<file path="src/rtl/cgra_config_loader_if.sv">
// Config-word stream between a host/DMA source and the CGRA config loader.
// The master drives a word plus valid/last, and the slave returns ready.
interface cgra_config_loader_if #(
  parameter int unsigned PE_ROW_BIT_LENGTH       = 2,
  parameter int unsigned PE_COLUMN_BIT_LENGTH    = 2,
  parameter int unsigned NEIGHBOR_PE_NUM         = 4,
  parameter int unsigned INPUT_NUM_BIT_LENGTH    = 3,
  parameter int unsigned OPERATION_BIT_LENGTH    = 4,
  parameter int unsigned DATA_WIDTH              = 32,
  parameter int unsigned CONTEXT_SIZE_BIT_LENGTH = 5
);
  logic                               in_valid;
  logic                               in_ready;
  logic                               in_last;
  logic [PE_ROW_BIT_LENGTH-1:0]       in_row;
  logic [PE_COLUMN_BIT_LENGTH-1:0]    in_column;
  logic [CONTEXT_SIZE_BIT_LENGTH-1:0] in_context;
  logic [INPUT_NUM_BIT_LENGTH-1:0]    in_input_1;
  logic [INPUT_NUM_BIT_LENGTH-1:0]    in_input_2;
  logic [NEIGHBOR_PE_NUM-1:0]         in_output_mask;
  logic [OPERATION_BIT_LENGTH-1:0]    in_op;
  logic [DATA_WIDTH-1:0]              in_const;

  modport master (
    output in_valid, in_last, in_row, in_column, in_context, in_input_1, in_input_2,
           in_output_mask, in_op, in_const,
    input  in_ready
  );

  modport slave (
    input  in_valid, in_last, in_row, in_column, in_context, in_input_1, in_input_2,
           in_output_mask, in_op, in_const,
    output in_ready
  );
endinterface

</file>
<file path="src/rtl/cgra_config_loader.sv">
// CGRA config loader: accepts a stream of per-PE/per-context config words and replays them
// as one registered write strobe per word, then signals start of execution at end of session.
module cgra_config_loader #(
  parameter int unsigned PE_ROW_SIZE             = 4,
  parameter int unsigned PE_COLUMN_SIZE          = 4,
  parameter int unsigned PE_ROW_BIT_LENGTH       = 2,
  parameter int unsigned PE_COLUMN_BIT_LENGTH    = 2,
  parameter int unsigned NEIGHBOR_PE_NUM         = 4,
  parameter int unsigned INPUT_NUM_BIT_LENGTH    = 3,
  parameter int unsigned OPERATION_BIT_LENGTH    = 4,
  parameter int unsigned DATA_WIDTH              = 32,
  parameter int unsigned CONTEXT_SIZE_BIT_LENGTH = 5
) (
  input  logic                               clk,
  input  logic                               reset,
  input  logic                               load_start,
  cgra_config_loader_if.slave                cfg,
  output logic [PE_ROW_BIT_LENGTH-1:0]       config_PE_row_index,
  output logic [PE_COLUMN_BIT_LENGTH-1:0]    config_PE_column_index,
  output logic [INPUT_NUM_BIT_LENGTH-1:0]    config_input_PE_index_1,
  output logic [INPUT_NUM_BIT_LENGTH-1:0]    config_input_PE_index_2,
  output logic [NEIGHBOR_PE_NUM-1:0]         config_output_PE_index,
  output logic [OPERATION_BIT_LENGTH-1:0]    config_op,
  output logic [DATA_WIDTH-1:0]              config_const_data,
  output logic [CONTEXT_SIZE_BIT_LENGTH-1:0] config_index,
  output logic                               write_config_data,
  output logic [CONTEXT_SIZE_BIT_LENGTH-1:0] mapping_context_max_id,
  output logic                               start_exec,
  output logic                               busy,
  output logic                               done,
  output logic                               error,
  output logic [15:0]                        word_count
);

  typedef enum logic [1:0] {StIdle, StLoad, StFlush, StStart} state_e;

  state_e state_q, state_d;
  logic   accept, in_range, wr_en, session_start;
  logic   error_q, done_q, write_q;
  logic [15:0]                        count_q;
  logic [CONTEXT_SIZE_BIT_LENGTH-1:0] max_id_q;

  assign cfg.in_ready  = (state_q == StLoad);
  assign accept        = cfg.in_valid && cfg.in_ready;
  // Casts widen the indices so the range check also works when the index can exceed the array.
  assign in_range      = (int'(cfg.in_row) < int'(PE_ROW_SIZE)) &&
                         (int'(cfg.in_column) < int'(PE_COLUMN_SIZE));
  assign wr_en         = accept && in_range;
  assign session_start = (state_q == StIdle) && load_start;

  // State register.
  always_ff @(posedge clk) begin
    if (reset) state_q <= StIdle;
    else       state_q <= state_d;
  end

  // Next-state logic; a rejected last word still closes the session.
  always_comb begin
    state_d = state_q;
    unique case (state_q)
      StIdle:  if (load_start) state_d = StLoad;
      StLoad:  if (accept && cfg.in_last) state_d = StFlush;
      StFlush: state_d = StStart;
      StStart: state_d = StIdle;
      default: state_d = StIdle;
    endcase
  end

  // Registered config fields: updated only on written words, held between strobes.
  always_ff @(posedge clk) begin
    if (reset) begin
      config_PE_row_index     <= '0;
      config_PE_column_index  <= '0;
      config_input_PE_index_1 <= '0;
      config_input_PE_index_2 <= '0;
      config_output_PE_index  <= '0;
      config_op               <= '0;
      config_const_data       <= '0;
      config_index            <= '0;
    end else if (wr_en) begin
      config_PE_row_index     <= cfg.in_row;
      config_PE_column_index  <= cfg.in_column;
      config_input_PE_index_1 <= cfg.in_input_1;
      config_input_PE_index_2 <= cfg.in_input_2;
      config_output_PE_index  <= cfg.in_output_mask;
      config_op               <= cfg.in_op;
      config_const_data       <= cfg.in_const;
      config_index            <= cfg.in_context;
    end
  end

  // Session status: strobe, saturating count, max context, sticky error/done.
  always_ff @(posedge clk) begin
    if (reset) begin
      write_q  <= 1'b0;
      count_q  <= '0;
      max_id_q <= '0;
      error_q  <= 1'b0;
      done_q   <= 1'b0;
    end else begin
      write_q <= wr_en;
      if (session_start) begin
        count_q  <= '0;
        max_id_q <= '0;
        error_q  <= 1'b0;
        done_q   <= 1'b0;
      end else begin
        if (wr_en && (count_q != 16'hFFFF)) count_q <= count_q + 16'd1;
        if (wr_en && (cfg.in_context > max_id_q)) max_id_q <= cfg.in_context;
        if (accept && !in_range) error_q <= 1'b1;
        if (state_q == StStart) done_q <= 1'b1;
      end
    end
  end

  assign write_config_data      = write_q;
  assign word_count             = count_q;
  assign mapping_context_max_id = max_id_q;
  assign error                  = error_q;
  assign done                   = done_q;
  assign busy                   = (state_q != StIdle);
  assign start_exec             = (state_q == StStart) && !error_q;

endmodule

</file>
<file path="src/flat_wrapper.sv">
// flat-port wrapper written by rule: the top's interface ports become plain ports
module cgra_config_loader_flat 
#(
  parameter int unsigned PE_ROW_SIZE             = 4,
  parameter int unsigned PE_COLUMN_SIZE          = 4,
  parameter int unsigned PE_ROW_BIT_LENGTH       = 2,
  parameter int unsigned PE_COLUMN_BIT_LENGTH    = 2,
  parameter int unsigned NEIGHBOR_PE_NUM         = 4,
  parameter int unsigned INPUT_NUM_BIT_LENGTH    = 3,
  parameter int unsigned OPERATION_BIT_LENGTH    = 4,
  parameter int unsigned DATA_WIDTH              = 32,
  parameter int unsigned CONTEXT_SIZE_BIT_LENGTH = 5
)
  (clk, reset, load_start, config_PE_row_index, config_PE_column_index, config_input_PE_index_1, config_input_PE_index_2, config_output_PE_index, config_op, config_const_data, config_index, write_config_data, mapping_context_max_id, start_exec, busy, done, error, word_count, cfg_in_valid, cfg_in_last, cfg_in_row, cfg_in_column, cfg_in_context, cfg_in_input_1, cfg_in_input_2, cfg_in_output_mask, cfg_in_op, cfg_in_const, cfg_in_ready);
  cgra_config_loader_if #(.PE_ROW_BIT_LENGTH(PE_ROW_BIT_LENGTH), .PE_COLUMN_BIT_LENGTH(PE_COLUMN_BIT_LENGTH), .NEIGHBOR_PE_NUM(NEIGHBOR_PE_NUM), .INPUT_NUM_BIT_LENGTH(INPUT_NUM_BIT_LENGTH), .OPERATION_BIT_LENGTH(OPERATION_BIT_LENGTH), .DATA_WIDTH(DATA_WIDTH), .CONTEXT_SIZE_BIT_LENGTH(CONTEXT_SIZE_BIT_LENGTH)) cfg_i ();
  input  logic clk;
  input  logic reset;
  input  logic load_start;
  output logic [PE_ROW_BIT_LENGTH-1:0] config_PE_row_index;
  output logic [PE_COLUMN_BIT_LENGTH-1:0] config_PE_column_index;
  output logic [INPUT_NUM_BIT_LENGTH-1:0] config_input_PE_index_1;
  output logic [INPUT_NUM_BIT_LENGTH-1:0] config_input_PE_index_2;
  output logic [NEIGHBOR_PE_NUM-1:0] config_output_PE_index;
  output logic [OPERATION_BIT_LENGTH-1:0] config_op;
  output logic [DATA_WIDTH-1:0] config_const_data;
  output logic [CONTEXT_SIZE_BIT_LENGTH-1:0] config_index;
  output logic write_config_data;
  output logic [CONTEXT_SIZE_BIT_LENGTH-1:0] mapping_context_max_id;
  output logic start_exec;
  output logic busy;
  output logic done;
  output logic error;
  output logic [15:0] word_count;
  input wire logic [$bits(cfg_i.in_valid)-1:0] cfg_in_valid;
  input wire logic [$bits(cfg_i.in_last)-1:0] cfg_in_last;
  input wire logic [$bits(cfg_i.in_row)-1:0] cfg_in_row;
  input wire logic [$bits(cfg_i.in_column)-1:0] cfg_in_column;
  input wire logic [$bits(cfg_i.in_context)-1:0] cfg_in_context;
  input wire logic [$bits(cfg_i.in_input_1)-1:0] cfg_in_input_1;
  input wire logic [$bits(cfg_i.in_input_2)-1:0] cfg_in_input_2;
  input wire logic [$bits(cfg_i.in_output_mask)-1:0] cfg_in_output_mask;
  input wire logic [$bits(cfg_i.in_op)-1:0] cfg_in_op;
  input wire logic [$bits(cfg_i.in_const)-1:0] cfg_in_const;
  output wire logic [$bits(cfg_i.in_ready)-1:0] cfg_in_ready;
  assign cfg_i.in_valid = cfg_in_valid;
  assign cfg_i.in_last = cfg_in_last;
  assign cfg_i.in_row = cfg_in_row;
  assign cfg_i.in_column = cfg_in_column;
  assign cfg_i.in_context = cfg_in_context;
  assign cfg_i.in_input_1 = cfg_in_input_1;
  assign cfg_i.in_input_2 = cfg_in_input_2;
  assign cfg_i.in_output_mask = cfg_in_output_mask;
  assign cfg_i.in_op = cfg_in_op;
  assign cfg_i.in_const = cfg_in_const;
  assign cfg_in_ready = cfg_i.in_ready;
  cgra_config_loader #(.PE_ROW_SIZE(PE_ROW_SIZE), .PE_COLUMN_SIZE(PE_COLUMN_SIZE), .PE_ROW_BIT_LENGTH(PE_ROW_BIT_LENGTH), .PE_COLUMN_BIT_LENGTH(PE_COLUMN_BIT_LENGTH), .NEIGHBOR_PE_NUM(NEIGHBOR_PE_NUM), .INPUT_NUM_BIT_LENGTH(INPUT_NUM_BIT_LENGTH), .OPERATION_BIT_LENGTH(OPERATION_BIT_LENGTH), .DATA_WIDTH(DATA_WIDTH), .CONTEXT_SIZE_BIT_LENGTH(CONTEXT_SIZE_BIT_LENGTH)) u_core (.clk(clk), .reset(reset), .load_start(load_start), .cfg(cfg_i), .config_PE_row_index(config_PE_row_index), .config_PE_column_index(config_PE_column_index), .config_input_PE_index_1(config_input_PE_index_1), .config_input_PE_index_2(config_input_PE_index_2), .config_output_PE_index(config_output_PE_index), .config_op(config_op), .config_const_data(config_const_data), .config_index(config_index), .write_config_data(write_config_data), .mapping_context_max_id(mapping_context_max_id), .start_exec(start_exec), .busy(busy), .done(done), .error(error), .word_count(word_count));
endmodule
</file>
<file path="config.mk">
export PLATFORM = asap7
export DESIGN_NAME = cgra_config_loader_flat
export DESIGN_NICKNAME = d
export VERILOG_FILES = /design/src/rtl/cgra_config_loader_if.sv /design/src/rtl/cgra_config_loader.sv /design/src/flat_wrapper.sv
export SDC_FILE = /design/constraint.sdc
export NUM_CORES = 1
export LEC_CHECK = 0
export ABC_CLOCK_PERIOD_IN_PS = 230
export BUFFER_PORTS_ARGS = -buffer_cell BUFx2_ASAP7_75t_R
export CAP_MARGIN = 15
export CORE_MARGIN = 1
export CORE_UTILIZATION = 51
export CORNER = BC
export DETAILED_ROUTE_END_ITERATION = 10
export HOLD_SLACK_MARGIN = 5.0
export PLACE_DENSITY_LB_ADDON = 0.3
export SYNTH_ARGS = -nofsm -noshare
export SYNTH_HDL_FRONTEND = slang
export SYNTH_SLANG_ARGS = --single-unit
</file>
<file path="constraint.sdc">
# times in ps, capacitances in fF
create_clock -name clk -period 230 [get_ports clk]
set_input_delay 23 -clock clk [delete_from_list [all_inputs] [get_ports clk]]
set_output_delay 23 -clock clk [all_outputs]
set_load 0.5 [all_outputs]
</file>
======== Word-level counts from Yosys, hierarchy flattened ========
Index checks and enable logic that the tools add are counted.
word-level totals
  flip-flop bits (word level) ............. 80
  word-level logic and storage cells ...... 33
  output and inout port bits .............. 82
  bits of input ports ..................... 60
operators by class
  muxes and demuxes ....................... 3
  magnitude comparators ................... 1
  equal/unequal tests ..................... 6
  $add $sub $neg .......................... 1
  reduce and logical (&&, ||, !) cells .... 9
operator list
  cell                                                             number
  16-bit by 1-bit adder with 16-bit output, second input constant  1
  16-bit != test, second input constant                            1
  2-bit case mux with 4 select lines                               1
  5-bit greater-than comparator                                    1
  1-bit logical AND                                                5
  2-bit == test, second input constant                             2
  2-bit two-way mux                                                2
  2-bit != test, second input constant                             2
  2-bit by 1-bit == test with 1-bit output, second input constant  1
  2-bit logical NOT                                                1
  2-bit AND reduction                                              1
  2-bit nonzero test                                               1
  2-bit OR reduction                                               1

======== Depth between registers and ports, before layout ========
  word-level depth ........................ 5
  depth in mapped cells ................... 7
  gate-level depth less buffers ........... 4

======== Least setup slack after synthesis ========
No wires, ideal clock.
  path type ............................... register to register
  start point ............................. register u_core.count_q[2] (netlist: u_core.word_count[2])
  end point ............................... register u_core.count_q[15] (netlist: u_core.word_count[15])
  data arrival time ....................... 179.3 ps
  clock period less this slack ............ 193.2 ps
  buffers on the path ..................... 1
  data required time ...................... 216.1 ps
  stages on the path, launching flop included .. 6
  library setup time ...................... 13.9 ps
  setup slack ............................. 36.8 ps
  cells stage by stage .................... DFFHQNx1 -> OR5x1 -> OR5x1 -> BUFx6f -> OR4x1 -> AOI21x1
on the way
  longest elaborated chain between the ends .. 2
  elaborated cells between the ends (all ways) .. 3
  those cells by class .................... 1 x add/sub; 1 x eq/ne; 1 x reduce/logical
ends and longest elaborated chain
  item                                                                                              RTL line                   source
  start: declaration                                                                                cgra_config_loader.sv:40   logic [15:0] count_q;
  start signal: assignment                                                                          cgra_config_loader.sv:108  if (wr_en && (count_q != 16'hFFFF)) count_q <= count_q + 16'd1;
  parallel branches: the longest is 2 deep, another holds 16-bit by 1-bit adder with 16-bit output  -
Several ways; the timed one is not identified.
A chain may end at the register's enable or synchronous reset.

======== Worst setup path after layout ========
  start point ............................. register u_core.count_q[2] (netlist: u_core.word_count[2])
  end point ............................... register u_core.count_q[13] (netlist: u_core.word_count[13])
The elaborated chain is that of the path after synthesis.

==> flow_metrics.py <==
metrics = {
    "route": {
        "wl_mm": 1.13,
        "drc": 0,
        "ant_nets": 0,
        "wl_per_cell_um": 1.80,
        "drt_first_pass_iters": 3,
        "drt_iter0_drc": 118,
        "via_count": 4066,
        "vias_per_cell": 6.50,
    },
    "floorplan": {
        "rows": 37,
        "core_um2": 101,
        "start_util": 0.518,
        "io_pins": 142,
        "die_area_um2": 147,
        "die-width_um": 12.1,
        "die-height_um": 12.1,
    },
    "synth": {
        "synthTopCellsByArea": "DFFHQNx1 45%, OA211x2 13%, OR2x2 8.7%, INVx1 6.9%, BUFx2 3.3%",
        "postSynthCellCount": 408,
        "synth.top_cell.area_share": 0.446,
        "yosysUniqueCellTypes": 32,
        "synth_ff_type": "DFFHQNx1",
        "ys_seq_area_frac": 0.446,
        "syn_area_um2": 52.3,
        "async_reset_ff_frac": 0,
        "ys_seq_elements": 80,
        "synth.avg_cell_area_um2": 0.128,
        "ys_top_cells_by_count": "83 x INVx1, 80 x DFFHQNx1, 60 x OA211x2, 52 x OR2x2, 24 x BUFx2",
        "yosysMostFrequentCell": "INVx1",
        "yosysTopAreaCell": "DFFHQNx1",
        "synth_nets": 468,
        "ys_warn_count": 1,
    },
    "flow_run": {
        "drv_cap": 0,
    },
    "worst_setup_path": {
        "crit_path_max_fanout": 11,
        "cp.required_ps": 264,
        "endpoint_kind": "register",
        "crit_type": "reg -> reg",
        "timing.critical_path.arrival_ps": 240,
        "crit_path_start_kind": "register",
    },
    "clock_tree": {
        "clk_latency_ps": 47,
        "clk_pin_slew_worst_paths_ps": 28,
        "cts_tree": "done",
        "cts-resized-gates": 0,
        "cts_buffers": 9,
        "clock-sinks": 80,
        "clockBufferDepth": 2,
        "root_buffer": "BUFx2",
        "htreeDepth": 3,
    },
    "finish": {
        "nFillCells": 526,
        "regArea_um2": 23.3,
        "num-nets-final": 608,
        "multi_input_area_um2": 22.9,
        "num_antenna_cells": 0,
        "area_growth_pct": 25.8,
        "drive_above_1_share": 0.556,
    },
    "place": {
        "place_ws_ps": 32.7,
        "dp_hpwl_um": 838,
        "gp_congestion": 0.525,
        "io_buffers": 140,
    },
    "pwr": {
        "internal_power_uw": 852,
        "switching_share": 0.234,
        "p_leak_uw": 0.0434,
        "power_density_nw_per_um2": 16900,
        "p_clk_frac": 0.332,
        "p_seq_frac": 0.516,
        "power.total_uw": 1110,
        "p_switching_uw": 260,
        "pwr-share-comb": 0.153,
        "peakVddDrop_uv": 6140,
    },
    "global_routing": {
        "first_global_vias": 3850,
        "grt_first_pass_wirelength_mm": 1.80,
        "grt_max_degree": 66,
        "overflow": 0,
        "track_usage": 0.0925,
    },
    "timing": {
        "period_needed_ps": 205,
        "final_hold_viol_count": 0,
        "setup_viol": 0,
        "finClkSkew_ps": 4.29,
        "drv_slew": 0,
        "slew_headroom": 0.716,
        "layout_worst_path_cycle_share": 0.892,
        "fin_tns_setup_ps": 0,
        "fin_ws_ps": 24.8,
        "max_freq_mhz": 4870,
        "rsz0062_at_grt": "false",
        "tightest_slew_ps": 91.0,
    },
    "min_path": {
        "hold_path_class": "in -> reg",
    },
    "status": {
        "status": "complete, no violations",
    },
}
-- what timing repair did --
action / 4_1_cts / 5_1_grt
setup buffers: 0 / 0
hold buffers: 6 / 2
hold endpoints to repair: 7 / 2
-- per-stage QoR --
stage	utilization	instance area (um^2)	hold slack (ps)	instances
global route	0.652	65.8	6.15	626
global placement	0.628	63.4	42.3	603
CTS	0.651	65.7	5.14	624
detailed placement	0.628	63.4	42.7	603
floorplan	-	52.3	34.1	408
finish	0.652	65.8	9.10	626
-- metal layers --
layer,wire (um),global-route usage,part of all wire,vias up
M1,-,-,-,1628
M2,435,0.223,0.39,2072
M3,501,0.163,0.45,281
M4,127,0.0282,0.11,85
M5,60,0.0422,0.053,0
M6,0,0,0,0
M7,0,0,0,-
-- worst max-delay path: stages, from the launching register on --
cell and delay [ps]:
DFFHQNx1 47, OR5x1 42, OR5x1 41, BUFx3 25, OR3x1 26, AOI21x1 9
-- cell type report --
class / count / area share
clock buffers: 15 / 0.0284
inverters: 84 / 0.0561
flip-flops and latches: 80 / 0.355
repair buffers: 158 / 0.179
multi-input cells: 214 / 0.349
well taps: 74 / 0.0328
tie cells: 1 / 0.000665
-- power groups by stage --
stage | clock, uW | combinational, uW | sequential [uW]
final | 369 | 170 | 574
after detailed placement | 0 | 167 | 595
after global placement | 0 | 165 | 594
after CTS | 372 | 170 | 574
after global routing | 387 | 179 | 575
after floorplan | 0 | 106 | 592
-- sequential cells by signal (all words and copies together), names as in the netlist --
name,flops
u_core.config_op,4
u_core.config_index,5
u_core.mapping_context_max_id,5
u_core.config_const_data,32
u_core.config_input_PE_index_2,3
u_core.state_q,2
u_core.config_PE_column_index,2
u_core.word_count,16
u_core.done,1
u_core.write_config_data,1
u_core.config_input_PE_index_1,3
u_core.config_PE_row_index,2
u_core.config_output_PE_index,4
-- cells by family (layout without fill, tap and decap cells) --
kind of cell | count (synthesis) | after routing | synth area share
AO/OA/AOI/OAI | 98 | 98 | 0.227
AND/OR/NAND/NOR | 116 | 116 | 0.212
buffers and inverters | 113 | 257 | 0.115
other | 1 | 1 | 0.000836
flip-flops | 80 | 80 | 0.446
-- cells in the final DEF (no fill, tap or decap), drive strengths merged --
master,netlist,final
BUF,29,173
INV,84,84
DFFHQN,80,80
OA211,60,60
OR2,52,52
NAND2,12,12
OAI21,11,11
OR3,11,11
AND3,10,10
OR4,7,7
OA21,6,6
NOR3,6,6
AO21,6,6
AND2,5,5
AOI21,5,5
OR5,5,5
AO211,4,4
AND4,3,3
NOR2,2,2
AO22,2,2
OA22,2,2
AND5,2,2
AOI22,1,1
NAND3,1,1
OA31,1,1
TIELO,1,1
-- path summary, 6_finish.rpt --
kind / slack, ps / end / cells after the start / from
worst min register to register: 44 / u_core.word_count[6]$_SDFFE_PP0P_ / 1 / u_core.word_count[6]$_SDFFE_PP0P_
worst min-delay path: 9 / u_core.config_index[0]$_SDFFE_PP0P_ / 3 / cfg_in_context[0]
worst max-delay path: 25 / u_core.word_count[13]$_SDFFE_PP0P_ / 5 / u_core.word_count[2]$_SDFFE_PP0P_
worst max register to register: 25 / u_core.word_count[13]$_SDFFE_PP0P_ / 5 / u_core.word_count[2]$_SDFFE_PP0P_
No activity file was read; power rests on OpenSTA's default activity.
